$ cat src/rtl/log_export_condense_pkg.sv
// Shared VR log types: stored/wire entry headers, FSM state encoding and the
// payload line-count helper used by both the export and install paths.
package log_export_condense_pkg;

  localparam int INT_W          = 32;
  localparam int NOC_DATA_BYTES = 64;
  localparam int NOC_PADBYTES_W = $clog2(NOC_DATA_BYTES);
  localparam int LOG_STATE_W    = 8;
  localparam int PAYLOAD_LEN_W  = 16;

  typedef struct packed {
    logic [INT_W-1:0]         view;
    logic [INT_W-1:0]         op_num;
    logic [LOG_STATE_W-1:0]   log_entry_state;
    logic [INT_W-1:0]         payload_addr;
    logic [PAYLOAD_LEN_W-1:0] payload_len;
  } log_entry_hdr;

  // total_size counts the wire header line itself plus the payload bytes
  typedef struct packed {
    logic [INT_W-1:0]       view;
    logic [INT_W-1:0]       op_num;
    logic [LOG_STATE_W-1:0] log_entry_state;
    logic [INT_W-1:0]       total_size;
  } wire_log_entry_hdr;

  localparam logic [2:0] ST_READY         = 3'd0;
  localparam logic [2:0] ST_RD_HDR_REQ    = 3'd1;
  localparam logic [2:0] ST_RD_HDR_RESP   = 3'd2;
  localparam logic [2:0] ST_SEND_WIRE_HDR = 3'd3;
  localparam logic [2:0] ST_RD_DATA_REQ   = 3'd4;
  localparam logic [2:0] ST_RD_DATA_RESP  = 3'd5;
  localparam logic [2:0] ST_NEXT_ENTRY    = 3'd6;
  localparam logic [2:0] ST_DONE          = 3'd7;

  function automatic logic [PAYLOAD_LEN_W-1:0] calc_payload_lines(
    input logic [PAYLOAD_LEN_W-1:0] payload_len
  );
    logic [PAYLOAD_LEN_W:0] rounded;
    rounded = {1'b0, payload_len} + (PAYLOAD_LEN_W+1)'(NOC_DATA_BYTES - 1);
    return PAYLOAD_LEN_W'(rounded >> NOC_PADBYTES_W);
  endfunction

endpackage

$ cat src/rtl/log_export_condense.sv
// Walks the VR log from a requested op to the tail and streams wire log entries
// (header line + payload lines). Define LOG_EXPORT_LIMIT_EN to cap the entry count.
module log_export_condense
  import log_export_condense_pkg::*;
#(
  parameter int NOC_DATA_W      = 512,
  parameter int LOG_HDR_DEPTH_W = 10,
  parameter int LOG_DEPTH_W     = 12
) (
  input  logic                       clk,
  input  logic                       rst,
  input  logic                       start_log_export,
  input  logic [INT_W-1:0]           export_first_op,
  input  logic [INT_W-1:0]           log_first_op,
  input  logic [LOG_HDR_DEPTH_W:0]   log_hdr_ptr,
  input  logic [LOG_HDR_DEPTH_W:0]   log_tail_ptr,
`ifdef LOG_EXPORT_LIMIT_EN
  input  logic [LOG_HDR_DEPTH_W:0]   export_max_entries,
`endif
  output logic                       export_log_hdr_mem_rd_req_val,
  output logic [LOG_HDR_DEPTH_W-1:0] export_log_hdr_mem_rd_req_addr,
  input  logic                       log_hdr_mem_export_rd_req_rdy,
  input  logic                       log_hdr_mem_export_rd_resp_val,
  input  log_entry_hdr               log_hdr_mem_export_rd_resp_data,
  output logic                       export_log_hdr_mem_rd_resp_rdy,
  output logic                       export_log_data_mem_rd_req_val,
  output logic [LOG_DEPTH_W-1:0]     export_log_data_mem_rd_req_addr,
  input  logic                       log_data_mem_export_rd_req_rdy,
  input  logic                       log_data_mem_export_rd_resp_val,
  input  logic [NOC_DATA_W-1:0]      log_data_mem_export_rd_resp_data,
  output logic                       export_log_data_mem_rd_resp_rdy,
  output logic                       export_dst_val,
  output logic [NOC_DATA_W-1:0]      export_dst_data,
  output logic                       export_dst_last,
  output logic [NOC_PADBYTES_W-1:0]  export_dst_padbytes,
  input  logic                       dst_export_rdy,
  output logic                       export_done_val,
  output logic [LOG_HDR_DEPTH_W:0]   export_done_entries,
  input  logic                       dst_export_done_rdy
);

  localparam int PTR_W = LOG_HDR_DEPTH_W + 1;

  logic [2:0]               state;
  logic [PTR_W-1:0]         cur_ptr;
  logic [PTR_W-1:0]         entries_left;
  logic [PTR_W-1:0]         entries_sent;
  logic [LOG_DEPTH_W-1:0]   data_ptr;
  logic [PAYLOAD_LEN_W-1:0] lines_left;
  logic [INT_W-1:0]         hdr_view;
  logic [INT_W-1:0]         hdr_op_num;
  logic [LOG_STATE_W-1:0]   hdr_entry_state;
  logic [PAYLOAD_LEN_W-1:0] hdr_len;

  // Start-time range computation; pointers are modular with the wrap bit.
  logic [INT_W-1:0] op_offset;
  logic [PTR_W-1:0] first_ptr;
  logic [PTR_W-1:0] log_span;
  logic [PTR_W-1:0] avail_entries;
  logic [PTR_W-1:0] start_entries;
  logic             out_of_range;

  assign op_offset     = export_first_op - log_first_op;
  assign first_ptr     = log_hdr_ptr + op_offset[PTR_W-1:0];
  assign log_span      = log_tail_ptr - log_hdr_ptr;
  assign out_of_range  = (export_first_op < log_first_op) || (op_offset > INT_W'(log_span));
  assign avail_entries = out_of_range ? '0 : (log_tail_ptr - first_ptr);

`ifdef LOG_EXPORT_LIMIT_EN
  assign start_entries = ((export_max_entries != '0) && (export_max_entries < avail_entries))
                       ? export_max_entries : avail_entries;
`else
  assign start_entries = avail_entries;
`endif

  logic                      final_entry;
  logic [PAYLOAD_LEN_W-1:0]  total_lines;
  logic [INT_W-1:0]          padded_len;
  logic [NOC_PADBYTES_W-1:0] pad_bytes;
  wire_log_entry_hdr         wire_hdr;

  assign final_entry = (entries_left == PTR_W'(1));
  assign total_lines = calc_payload_lines(hdr_len);
  assign padded_len  = INT_W'(total_lines) * INT_W'(NOC_DATA_BYTES);
  assign pad_bytes   = NOC_PADBYTES_W'(padded_len - INT_W'(hdr_len));

  assign wire_hdr.view            = hdr_view;
  assign wire_hdr.op_num          = hdr_op_num;
  assign wire_hdr.log_entry_state = hdr_entry_state;
  assign wire_hdr.total_size      = INT_W'(NOC_DATA_BYTES) + INT_W'(hdr_len);

  assign export_log_hdr_mem_rd_req_val   = (state == ST_RD_HDR_REQ);
  assign export_log_hdr_mem_rd_req_addr  = cur_ptr[LOG_HDR_DEPTH_W-1:0];
  assign export_log_hdr_mem_rd_resp_rdy  = (state == ST_RD_HDR_RESP);
  assign export_log_data_mem_rd_req_val  = (state == ST_RD_DATA_REQ);
  assign export_log_data_mem_rd_req_addr = data_ptr;
  assign export_log_data_mem_rd_resp_rdy = (state == ST_RD_DATA_RESP) && dst_export_rdy;
  assign export_done_val                 = (state == ST_DONE);
  assign export_done_entries             = (state == ST_DONE) ? entries_sent : '0;

  // Payload lines pass straight through; dst_val follows the memory, never rdy.
  always_comb begin
    export_dst_val      = 1'b0;
    export_dst_data     = '0;
    export_dst_last     = 1'b0;
    export_dst_padbytes = '0;
    case (state)
      ST_SEND_WIRE_HDR: begin
        export_dst_val  = 1'b1;
        export_dst_data = NOC_DATA_W'(wire_hdr);
        export_dst_last = final_entry && (lines_left == '0);
      end
      ST_RD_DATA_RESP: begin
        export_dst_val  = log_data_mem_export_rd_resp_val;
        export_dst_data = log_data_mem_export_rd_resp_data;
        if (final_entry && (lines_left == PAYLOAD_LEN_W'(1))) begin
          export_dst_last     = 1'b1;
          export_dst_padbytes = pad_bytes;
        end
      end
      default: ;
    endcase
  end

  always_ff @(posedge clk) begin
    if (rst) begin
      state           <= ST_READY;
      cur_ptr         <= '0;
      entries_left    <= '0;
      entries_sent    <= '0;
      data_ptr        <= '0;
      lines_left      <= '0;
      hdr_view        <= '0;
      hdr_op_num      <= '0;
      hdr_entry_state <= '0;
      hdr_len         <= '0;
    end else begin
      case (state)
        ST_READY: if (start_log_export) begin
          cur_ptr      <= first_ptr;
          entries_left <= start_entries;
          entries_sent <= '0;
          state        <= (start_entries != '0) ? ST_RD_HDR_REQ : ST_DONE;
        end
        ST_RD_HDR_REQ: if (log_hdr_mem_export_rd_req_rdy) state <= ST_RD_HDR_RESP;
        ST_RD_HDR_RESP: if (log_hdr_mem_export_rd_resp_val) begin
          hdr_view        <= log_hdr_mem_export_rd_resp_data.view;
          hdr_op_num      <= log_hdr_mem_export_rd_resp_data.op_num;
          hdr_entry_state <= log_hdr_mem_export_rd_resp_data.log_entry_state;
          hdr_len         <= log_hdr_mem_export_rd_resp_data.payload_len;
          data_ptr        <= LOG_DEPTH_W'(log_hdr_mem_export_rd_resp_data.payload_addr);
          lines_left      <= calc_payload_lines(log_hdr_mem_export_rd_resp_data.payload_len);
          state           <= ST_SEND_WIRE_HDR;
        end
        ST_SEND_WIRE_HDR: if (dst_export_rdy)
          state <= (lines_left != '0) ? ST_RD_DATA_REQ : ST_NEXT_ENTRY;
        ST_RD_DATA_REQ: if (log_data_mem_export_rd_req_rdy) state <= ST_RD_DATA_RESP;
        ST_RD_DATA_RESP: if (log_data_mem_export_rd_resp_val && dst_export_rdy) begin
          if (lines_left == PAYLOAD_LEN_W'(1)) begin
            state <= ST_NEXT_ENTRY;
          end else begin
            data_ptr   <= data_ptr + 1'b1;
            lines_left <= lines_left - 1'b1;
            state      <= ST_RD_DATA_REQ;
          end
        end
        ST_NEXT_ENTRY: begin
          cur_ptr      <= cur_ptr + 1'b1;
          entries_left <= entries_left - 1'b1;
          entries_sent <= entries_sent + 1'b1;
          state        <= final_entry ? ST_DONE : ST_RD_HDR_REQ;
        end
        ST_DONE: if (dst_export_done_rdy) state <= ST_READY;
        default: state <= ST_READY;
      endcase
    end
  end

endmodule

$ cat config.mk
export PLATFORM = asap7
export DESIGN_NAME = log_export_condense
export DESIGN_NICKNAME = d
export VERILOG_FILES = /design/src/rtl/log_export_condense_pkg.sv /design/src/rtl/log_export_condense.sv
export SDC_FILE = /design/constraint.sdc
export NUM_CORES = 1
export LEC_CHECK = 0
export ABC_AREA = 1
export BUFFER_PORTS_ARGS = -buffer_cell BUFx2_ASAP7_75t_R
export CAP_MARGIN = 10
export CORE_AREA = 1.5 1.5 42.3 42.5
export CORNER = TC
export DETAILED_ROUTE_END_ITERATION = 10
export DIE_AREA = 0 0 43.8 44
export GPL_TIMING_DRIVEN = 0
export PLACE_DENSITY_LB_ADDON = 0.15
export SLEW_MARGIN = 40
export SYNTH_ARGS = -nofsm -noshare
export SYNTH_HDL_FRONTEND = slang
export SYNTH_SLANG_ARGS = --single-unit
$ cat constraint.sdc
# times in ps, capacitances in fF
create_clock -name clk -period 710 [get_ports clk]
set_input_delay 71 -clock clk [delete_from_list [all_inputs] [get_ports clk]]
set_output_delay 71 -clock clk [all_outputs]
set_load 10 [all_outputs]
==> results of run 1 <==
## layout make-up
type / instances / area, um^2
Multi-Input combinational cell: 1644 / 168
Buffer: 178 / 13.0
Fill cell: 8114 / 1310
Clock inverter: 13 / 2.76
Sequential cell: 151 / 44.0
Tap cell: 378 / 11.0
Inverter: 305 / 13.5
Timing Repair Buffer: 1331 / 97.0
Clock buffer: 19 / 5.86
## report_power, final
part | total [uW] | switching [uW] | leakage [uW] | internal [uW]
Clock | 334 | 144 | 0.0112 | 190
Sequential | 383 | 31.5 | 0.0334 | 351
Combinational | 1740 | 1190 | 0.302 | 547
Total | 2450 | 1370 | 0.347 | 1090
## per-layer routing
metal | GRT usage, % | share of wire, % | routed length (um)
M2 | 22.0 | 30 | 6630
M5 | 11.1 | 14 | 3180
M6 | 0.835 | 0.70 | 153
M4 | 11.6 | 18 | 3890
M7 | 0 | 0.0046 | 1
M3 | 20.8 | 37 | 8100
## state kept, by name (all words and copies together) (netlist names)
name                             cells
lines_left                          16
hdr_view                            32
cur_ptr                             10
hdr_entry_state                      8
state                                3
export_log_data_mem_rd_req_addr     12
hdr_len                             16
hdr_op_num                          32
entries_sent                        11
entries_left                        11
## placed cells by master (no fill, tap or decap), types with 3 or more instances in the layout
cell type     instances
BUFx2              1508
AND3x1              500
INVx1               295
OA21x2              219
DFFHQNx1            151
NAND2x1             141
NOR2x1              117
AO21x1              104
AO32x1               93
AND2x2               85
AOI21x1              83
OAI21x1              72
XOR2x2               50
XNOR2x2              47
OA211x2              18
NAND3x1              17
BUFx16f              16
OR3x1                15
MAJx2                11
NAND2x2              11
FAx1                 11
INVx2                 9
NOR2x2                5
AOI221x1              5
OR2x2                 4
AND5x1                4
AND4x1                4
NOR3x1                4
AO221x1               4
OAI22x1               4
INVx6                 4
OR4x1                 3
AO22x1                3
AOI211x1              3
CKINVDCx6p67          3
## metrics by stage
stage                     total power, uW  hold WS (ps)  worst slack, ps  cells  TNS [ps]
after CTS                            2470         0.717             81.1   4019         0
after detailed placement             2130          62.3            -23.1   3917     -54.7
after global placement               2130          61.3            -21.7   3917     -51.4
after global routing                 2540          5.58             35.9   4019         0
final                                2450          14.8             79.1   4019         0
after floorplan                      1670          56.1             64.8   2278         0
## kinds of logic (layout without fill, tap and decap cells)
logic type	count (synthesis)	in the layout	share of synthesized area (%)
AOI/OAI and AO/OA	610	610	27.6
xor gates and xnor gates	100	100	6.73
adders and majority gates	22	22	1.54
buffers and inverters	483	1846	11.1
DFF	151	151	18.4
and+or+nand+nor	912	912	34.6
## worst paths after layout
| path | start | end | depth (start not counted) |
|---|---|---|---|
| worst max-delay path | log_first_op[0] | state[2] | 22 |
| worst min register to register | export_log_data_mem_rd_req_addr[11] | export_log_data_mem_rd_req_addr[11] | 1 |
| worst max register to register | state[2] | export_log_data_mem_rd_req_addr[3] | 11 |
| worst min-delay path | log_hdr_mem_export_rd_resp_data[2] | hdr_len[2] | 2 |
==> flow_metrics.py, run 1 <==
metrics = {
    "synthesis": {
        "ys_dominant_reg_cell": "DFFHQNx1",
        "synth_warnings": 1,
        "synth_cell_types": 38,
        "yosys.area.top_type": "DFFHQNx1",
        "synthMostInstantiatedCell": "AND3x1",
        "post_synth_inst_count": 2278,
        "register_bit_count_reported_by_yosys": 151,
        "postSynth.asyncResetShare_pct": 0,
        "synth_common_cells": "AND3x1, INVx1, OA21x2",
        "post_synth_instance_area_um2": 239,
        "yosys.area.top_type_share_pct": 18.4,
        "synth.net_count": 3016,
        "area_contributors_post_synth": "DFFHQNx1, AND3x1, OA21x2",
        "syn_area_per_cell_um2": 0.105,
        "yosysSeqAreaShare_pct": 18.4,
    },
    "clocking": {
        "clkLatencyLatePin_ps": 94,
        "clk_transition_reported_paths_ps": 14,
        "ctsHoldBuffers": 70,
        "cts_max_path_buffers": 2,
        "tritoncts": "done",
        "buffer_count_from_post_cts_setup_fixing": 0,
        "cts_htree_levels": 4,
        "cts.repair.resized": 0,
        "cts-buffers-inserted": 17,
        "clock_sink_count": 151,
        "clockRootBuffer": "BUFx8",
    },
    "layout": {
        "num_antenna_cells": 0,
        "post-route-cell-area_um2": 355,
        "final_core_utilization_pct": 21.4,
        "final_nets": 4366,
        "area_delta_synth_final_pct": 48.9,
        "drive_gt1_share_pct": 55.0,
    },
    "critical_path": {
        "crit_chain": "BUFx2 -> INVx1 -> NOR2x1 -> FAx1 -> INVx1 -> FAx1 -> INVx1 -> FAx1 -> FAx1 -> INVx1 -> FAx1 -> INVx1 -> FAx1 -> MAJx2 -> AOI21x1 -> NOR2x1 -> OAI21x1 -> AND2x4 -> OAI21x1 -> NOR2x1 -> NAND2x1 -> AOI21x1",
        "reg2reg_setup_slack_ps": 181,
        "cp_common_cell": "FAx1",
        "critical_setup_path_kind": "input pin to flop",
        "startpoint_type": "input pin",
        "arrival_ps": 701,
        "timing.critical_path.to_type": "flop",
        "critical-path-max-stage-delay_ps": 100,
        "worstPathMaxFanout": 4,
        "buffers_and_inverters_on_the_worst_path": 6,
        "timing.critical_path.required_ps": 780,
        "crit_path_top_delay_cell": "FAx1",
        "crit_family": "adder cells",
    },
    "flow_run": {
        "max-cap-violations": 0,
    },
    "drt": {
        "routed_wl_um": 21900,
        "drcViolationCount": 0,
        "dr.pass1.iters": 4,
        "ant_nets": 0,
        "first_iter_violations": 428,
        "route.vias.total": 29300,
        "post_drt_via_cell_ratio": 7.29,
        "wire_per_inst_um": 5.46,
    },
    "floorplan": {
        "die_footprint_um2": 1930,
        "core_um2": 1660,
        "row_count": 151,
        "dieWidth_um": 43.8,
        "vertical_die_dimension_um": 44,
        "top_ports": 1285,
        "initial_utilization_pct": 14.4,
    },
    "timing": {
        "finalHoldViolCount": 0,
        "fmax_mhz": 1580,
        "clock_skew_ps": 16.1,
        "unrepaired_setup_endpoints_after_global_routing": "false",
        "worst_slew_pin_slew_ps": 103,
        "fin_crit_ps": 631,
        "max-slew-margin-rel_pct": 67.8,
        "final_min_period_over_clock_period_pct": 88.9,
        "drv_slew": 0,
        "setup-violations-final": 0,
    },
    "grt": {
        "first_global_vias": 26200,
        "grt_total_ovfl": 0,
        "grt_pass1_wl_um": 26800,
        "grt_max_degree": 17,
        "globalRouteTotalUtil_pct": 13.1,
    },
    "place": {
        "gpl.final_weighted_congestion": 0.774,
        "dpl_cell_area_um2": 342,
        "detailedPlacementHpwl_um": 20300,
        "buffer_ports.inserted": 1261,
    },
    "power": {
        "ir_drop_v": 0.00231,
        "power_density_nw_per_um2": 6900,
        "total_leakage_power_uw": 0.347,
    },
    "outcome": {
        "outcome": "finished, final reports clean",
    },
    "hold_path": {
        "worst_hold_path_type": "input pin to flop",
    },
}
(Power assumes the default switching activity.)
==> inputs of run 2 (changes only) <==
clock period = 545 ps   (was 710 ps; I/O delays follow)
==> run 2 against run 1 <==
Against the previous run: non-clock buffer count up 86; routed wire length up 0.99%; total power up 31%; hold slack worse by 4.9 ps; first-iteration DRC count down 3.3%; die area unchanged; sequential share of layout area down 0.21 points; sequential power up 30%.
==> flow_metrics.py, run 2 (synthesis gave the netlist of run 1 again) <==
metrics = {
    "floorplan": {
        "initial_utilization_pct": 14.4,
        "vertical_die_dimension_um": 44,
        "die_footprint_um2": 1930,
        "core_um2": 1660,
        "top_ports": 1285,
        "row_count": 151,
        "dieWidth_um": 43.8,
    },
    "clocking": {
        "cts_max_path_buffers": 2,
        "clkLatencyLatePin_ps": 95,
        "clock_sink_count": 151,
        "clockRootBuffer": "BUFx8",
        "clk_transition_reported_paths_ps": 15,
        "cts_htree_levels": 4,
        "tritoncts": "done",
        "cts-buffers-inserted": 17,
    },
    "power": {
        "power_density_nw_per_um2": 8910,
        "ir_drop_v": 0.00391,
        "total_leakage_power_uw": 0.354,
    },
    "critical_path": {
        "setup.worst_path.start": "state[2]",
        "critical-path-max-stage-delay_ps": 76,
        "worstPathMaxFanout": 9,
        "startpoint_type": "flop",
        "critical_setup_path_kind": "flop to primary output",
        "crit-reg2reg-launch": "state[2]",
        "timing.critical_path.required_ps": 491,
        "rr_endpoint": "lines_left[15]",
        "crit_chain": "INVx2 -> AND3x1 -> BUFx2 -> AND5x1 -> AND2x2 -> AND3x1 -> BUFx2",
        "critPathCapture": "export_dst_padbytes[2]",
        "reg2regPathDepth": 15,
        "timing.critical_path.to_type": "primary output",
        "crit_path_top_delay_cell": "DFFHQNx1",
        "buffers_and_inverters_on_the_worst_path": 3,
        "crit_family": "simple AND/OR/NAND/NOR gates",
        "path_depth": 7,
        "arrival_ps": 470,
        "reg2reg_setup_slack_ps": 38,
    },
    "timing": {
        "max-slew-margin-rel_pct": 63.0,
        "fmax_mhz": 1910,
        "setup-violations-final": 0,
        "unrepaired_setup_endpoints_after_global_routing": "true",
        "clock_skew_ps": 18.1,
        "fin_crit_ps": 524,
        "drv_slew": 0,
        "worst_slack_setup_final_ps": 20.7,
        "final_min_period_over_clock_period_pct": 96.2,
        "final.setup.tns_ps": 0,
        "worst_slew_pin_slew_ps": 118,
        "finalHoldViolCount": 0,
    },
    "place": {
        "buffer_ports.inserted": 1261,
        "detailedPlacementHpwl_um": 20500,
        "gpl.final_weighted_congestion": 0.742,
        "place_worst_setup_slack_ps": -169,
        "dpl_cell_area_um2": 342,
    },
    "hold_path": {
        "worst_hold_path_type": "input pin to flop",
    },
    "layout": {
        "reg_top3": "hdr_op_num (32), hdr_view (32)",
        "post-route-cell-area_um2": 362,
        "final_cell_mix": "BUFx2, AND3x1, INVx1",
        "layout.area.seq_um2": 44.0,
        "layout_commonest_cell": "BUFx2",
        "drive_gt1_share_pct": 56.1,
        "final_nets": 4452,
        "multi_input_comb_area_um2": 168,
        "area_delta_synth_final_pct": 51.5,
        "num_antenna_cells": 0,
        "number_of_fillers_in_the_final_layout": 8099,
    },
    "flow_run": {
        "max-cap-violations": 0,
    },
    "drt": {
        "wire_per_inst_um": 5.40,
        "dr_wl_m4_um": 3530,
        "ant_nets": 0,
        "routedLengthm2_um": 6840,
        "route.vias.total": 29300,
        "wl_m3_um": 8330,
        "first_iter_violations": 414,
        "routed_wl_um": 22200,
        "drcViolationCount": 0,
        "post_drt_via_cell_ratio": 7.15,
        "dr.pass1.iters": 4,
    },
    "grt": {
        "globalRouteTotalUtil_pct": 13.2,
        "grt_total_ovfl": 0,
        "grt_pass1_wl_um": 27000,
        "first_global_vias": 26500,
        "grt_max_degree": 17,
    },
    "outcome": {
        "outcome": "finished, final reports clean",
    },
}
[run 2: cell types whose count changed in the layout (fill, tap and decap cells not counted), moves of 2 or more]
cell,change
INVx5,+2
CKINVDCx6p67,-2
INVx3,+2
INVx1,-2
BUFx3,+12
INVx8,+3
BUFx2,+73
INVx6,-3
[run 2: how the worst min path moves through the flow]
stage,from,end,slack (ps),cells after the start
after detailed placement,export_log_data_mem_rd_req_addr[11],export_log_data_mem_rd_req_addr[11],62,1
after global placement,export_log_data_mem_rd_req_addr[11],export_log_data_mem_rd_req_addr[11],61,1
after floorplan,hdr_len[7],hdr_len[7],56,1
after global routing,log_hdr_mem_export_rd_resp_data[92],hdr_view[4],3,3
after CTS,log_hdr_mem_export_rd_resp_data[78],hdr_op_num[22],0.1,3
final,log_hdr_mem_export_rd_resp_data[92],hdr_view[4],10,3
[run 2: timing repair]
| action | 4_1_cts | 5_1_grt |
|---|---|---|
| pin swaps | 6 | 16 |
| endpoints found under the setup margin | 8 | 4 |
| hold buffers | 144 | 0 |
| hold endpoints to repair | 91 | 0 |
| resized for setup | 2 | 6 |
| setup buffers | 6 | 6 |
[run 2: layer usage]
| metal | vias up | share of wire, % | GRT usage, % |
|---|---|---|---|
| M5 | 44 | 15 | 11.3 |
| M2 | 15500 | 31 | 22.5 |
| M1 | 10600 | - | - |
| M6 | 8 | 0.92 | 1.13 |
| M7 | - | 0.054 | 0.0598 |
| M3 | 2237 | 38 | 21.4 |
| M4 | 880 | 16 | 10.5 |
[run 2: cell type report]
type	instances	area share, %
Tap cell	378	3.05
Inverter	305	3.77
Buffer	178	3.61
Clock buffer	21	1.76
Multi-Input combinational cell	1644	46.5
Sequential cell	151	12.2
Timing Repair Buffer	1417	28.7
Clock inverter	11	0.451
[run 2: per-stage QoR]
| step | power (uW) | std cells | hold slack [ps] | util, % |
|---|---|---|---|---|
| 4_1_cts | 3240 | 4099 | 0.149 | 21.7 |
| 3_3_place_gp | 2770 | 3917 | 61.3 | 20.6 |
| 3_5_place_dp | 2770 | 3917 | 62.5 | 20.6 |
| 5_1_grt | 3340 | 4105 | 2.61 | 21.8 |
| 6_report | 3220 | 4105 | 9.99 | 21.8 |
| 2_1_floorplan | 2180 | 2278 | 56.1 | - |
[run 2: worst register-to-register path, delay by kind of cell, from the launching register on]
kind,cells,stage delay (ps)
AOI/OAI and AO/OA,2,48
and+or+nand+nor,9,223
xor gates and xnor gates,1,31
DFF,1,79
buffers and inverters,3,106
[run 2: report_power, final]
| group | leakage, uW | internal (uW) | switching [uW] |
|---|---|---|---|
| Clock | 0.0116 | 263 | 181 |
| Sequential | 0.0334 | 458 | 40.5 |
| Combinational | 0.309 | 727 | 1550 |
==> inputs of run 3 (changes only) <==
--- a/config.mk
+++ b/config.mk
@@ -7,5 +7,5 @@
 export LEC_CHECK = 0
 export ABC_AREA = 1
-export BUFFER_PORTS_ARGS = -buffer_cell BUFx2_ASAP7_75t_R
+export BUFFER_PORTS_ARGS = -buffer_cell BUFx4_ASAP7_75t_R
 export CAP_MARGIN = 10
 export CORE_AREA = 1.5 1.5 42.3 42.5
==> constraint.sdc (replaced) <==
# times in ps, capacitances in fF
create_clock -name clk -period 545 [get_ports clk]
set_input_delay 81.75 -clock clk [delete_from_list [all_inputs] [get_ports clk]]
set_output_delay 81.75 -clock clk [all_outputs]
set_load 10 [all_outputs]
==> run 3 against run 2 <==
Against the previous run: the flow now finishes with violations (setup timing); cell count decreased by 3.5%; clock-buffer cell count rose by 2; register-to-register slack barely moved; total power rose by 4.8%; flip-flop and latch count unchanged; largest power group unchanged.
==> flow_metrics.py, run 3 (synthesis gave the netlist of run 1 again) <==
metrics = {
    "power": {
        "power.combinational.fraction_pct": 71.3,
        "seq_pwr_share_pct": 14.8,
        "internal_power_uw": 1610,
        "ir_drop_v": 0.00382,
        "power_density_nw_per_um2": 8690,
        "clkPwrFrac_pct": 13.9,
        "total_leakage_power_uw": 0.433,
        "p_sw_share_pct": 52.2,
        "switchingPower_uw": 1760,
    },
    "drt": {
        "first_iter_violations": 467,
        "route.vias.total": 29000,
        "routed_wl_um": 22300,
        "ant_nets": 0,
        "dr.pass1.iters": 4,
        "wire_per_inst_um": 5.63,
        "post_drt_via_cell_ratio": 7.32,
        "drcViolationCount": 0,
    },
    "clocking": {
        "cts_htree_levels": 4,
        "ctsHoldBuffers": 0,
        "clkLatencyLatePin_ps": 96,
        "tritoncts": "done",
        "clk_transition_reported_paths_ps": 15,
        "clock_sink_count": 151,
        "clockRootBuffer": "BUFx8",
        "cts_max_path_buffers": 2,
        "cts-buffers-inserted": 17,
    },
    "timing": {
        "max-slew-margin-rel_pct": 71.2,
        "unrepaired_setup_endpoints_after_global_routing": "true",
        "clock_skew_ps": 20.7,
        "worst_slack_setup_final_ps": -3.88,
        "finalHoldViolCount": 0,
        "final_min_period_over_clock_period_pct": 101,
        "worst_slew_pin_slew_ps": 92.2,
        "setup-violations-final": 1,
        "fin_crit_ps": 549,
        "final.setup.tns_ps": -3.88,
        "fmax_mhz": 1820,
        "drv_slew": 0,
    },
    "critical_path": {
        "worstPathMaxFanout": 3,
        "startpoint_type": "input pin",
        "arrival_ps": 622,
        "crit_chain": "BUFx12f -> INVx8 -> NOR2x2 -> FAx1 -> INVx1 -> FAx1 -> INVx1 -> FAx1 -> FAx1 -> INVx1 -> FAx1 -> INVx1 -> FAx1 -> MAJx2 -> AOI21x1 -> XOR2x2 -> OAI21x1 -> NAND2x1 -> NOR2x1 -> NAND2x1 -> AOI21x1",
        "critical-path-max-stage-delay_ps": 64,
        "critical_setup_path_kind": "input pin to flop",
        "crit_path_top_delay_cell": "FAx1",
        "cp_common_cell": "FAx1",
        "timing.critical_path.to_type": "flop",
        "timing.critical_path.required_ps": 618,
    },
    "floorplan": {
        "row_count": 151,
        "core_um2": 1660,
        "top_ports": 1285,
        "dieWidth_um": 43.8,
        "die_footprint_um2": 1930,
        "initial_utilization_pct": 14.4,
        "vertical_die_dimension_um": 44,
    },
    "layout": {
        "reg_top3": "hdr_op_num (32), hdr_view (32)",
        "area_delta_synth_final_pct": 62.8,
        "final_core_utilization_pct": 23.4,
        "layout_commonest_cell": "BUFx4",
        "final_nets": 4310,
        "num_antenna_cells": 0,
        "drive_gt1_share_pct": 54.4,
        "final_cell_mix": "BUFx4, AND3x1, INVx1",
    },
    "grt": {
        "grt_total_ovfl": 0,
        "grt_max_degree": 17,
        "grt_pass1_wl_um": 27200,
        "globalRouteTotalUtil_pct": 13.3,
        "first_global_vias": 26100,
    },
    "place": {
        "detailedPlacementHpwl_um": 20700,
        "buffer_ports.inserted": 1261,
        "gpl.final_weighted_congestion": 0.716,
    },
    "outcome": {
        "outcome": "complete, but fails checks",
        "failed_checks": "setup timing",
    },
    "flow_run": {
        "max-cap-violations": 0,
    },
    "hold_path": {
        "worst_hold_path_type": "input pin to flop",
    },
}
==> run 3: cell count changes in the layout (fill, tap and decap cells not counted), moves of 2 or more <==
cell / before / now
BUFx2: 1581 / 176
BUFx4: 0 / 1257
BUFx3: 12 / 16
BUFx24: 2 / 4
INVx5: 4 / 2
INVx8: 3 / 1
==> run 3: metal layers <==
metal  wire length (um)  part of all wire [%]  vias to the layer above  track usage (%)
M7                    0                     0                        -                0
M2                 6590                    30                    15500             21.8
M3                 8130                    36                     2275             20.9
M1                    -                     -                    10300                -
M4                 3950                    18                      873             12.0
M6                   27                  0.12                        6            0.150
M5                 3600                    16                       24             12.6
==> run 3: timing repair <==
action / 4_1_cts / 5_1_grt
pin swaps: 15 / 15
setup endpoints to repair: 87 / 17
setup buffers: 9 / 5
gates resized for setup: 12 / 3
==> run 3: through the flow <==
stage / cells / hold slack, ps / power, uW / worst slack, ps / area, um^2
final: 3962 / 16.0 / 3380 / -3.88 / 389
after floorplan: 2278 / 56.1 / 2180 / -97.1 / 239
after CTS: 3957 / 5.38 / 3390 / -5.05 / 388
after global routing: 3962 / 7.21 / 3490 / -34.7 / 389
after detailed placement: 3917 / 60.2 / 2910 / -195 / 379
after global placement: 3917 / 59.9 / 2910 / -193 / 379
==> run 3: critical path, delay by kind of cell <==
kind / cells / cell delay, ps
XOR/XNOR: 1 / 40
adder cells (fa/ha/maj): 7 / 284
buffers and inverters: 6 / 114
AND/OR/NAND/NOR: 4 / 61
AO/OA/AOI/OAI: 3 / 37
==> run 3: power groups by stage <==
stage | combinational, uW | sequential, uW | clock, uW
6_report | 2410 | 500 | 470
4_1_cts | 2410 | 499 | 479
3_5_place_dp | 2400 | 510 | 0
3_3_place_gp | 2400 | 510 | 0
2_1_floorplan | 1680 | 504 | 0
5_1_grt | 2500 | 503 | 490
==> run 3: layout make-up <==
cell class,instances,area (um^2)
multi-input cells,1644,168
clock inverters,8,1.22
plain buffers,178,13.1
flip-flops and latches,151,44.0
clock buffers,23,7.25
well taps,378,11.0
fillers,7949,1270
repair buffers,1275,130
inverters,305,13.7
==> run 3: final timing paths <==
| path | from | end | slack, ps | depth (start not counted) |
|---|---|---|---|---|
| setup / recovery | log_first_op[0] | state[2] | -4 | 21 |
| setup reg to reg | state[2] | lines_left[4] | 39 | 11 |
| hold / removal | log_hdr_mem_export_rd_resp_data[112] | hdr_view[24] | 16 | 2 |
| hold reg to reg | hdr_len[7] | hdr_len[7] | 59 | 1 |
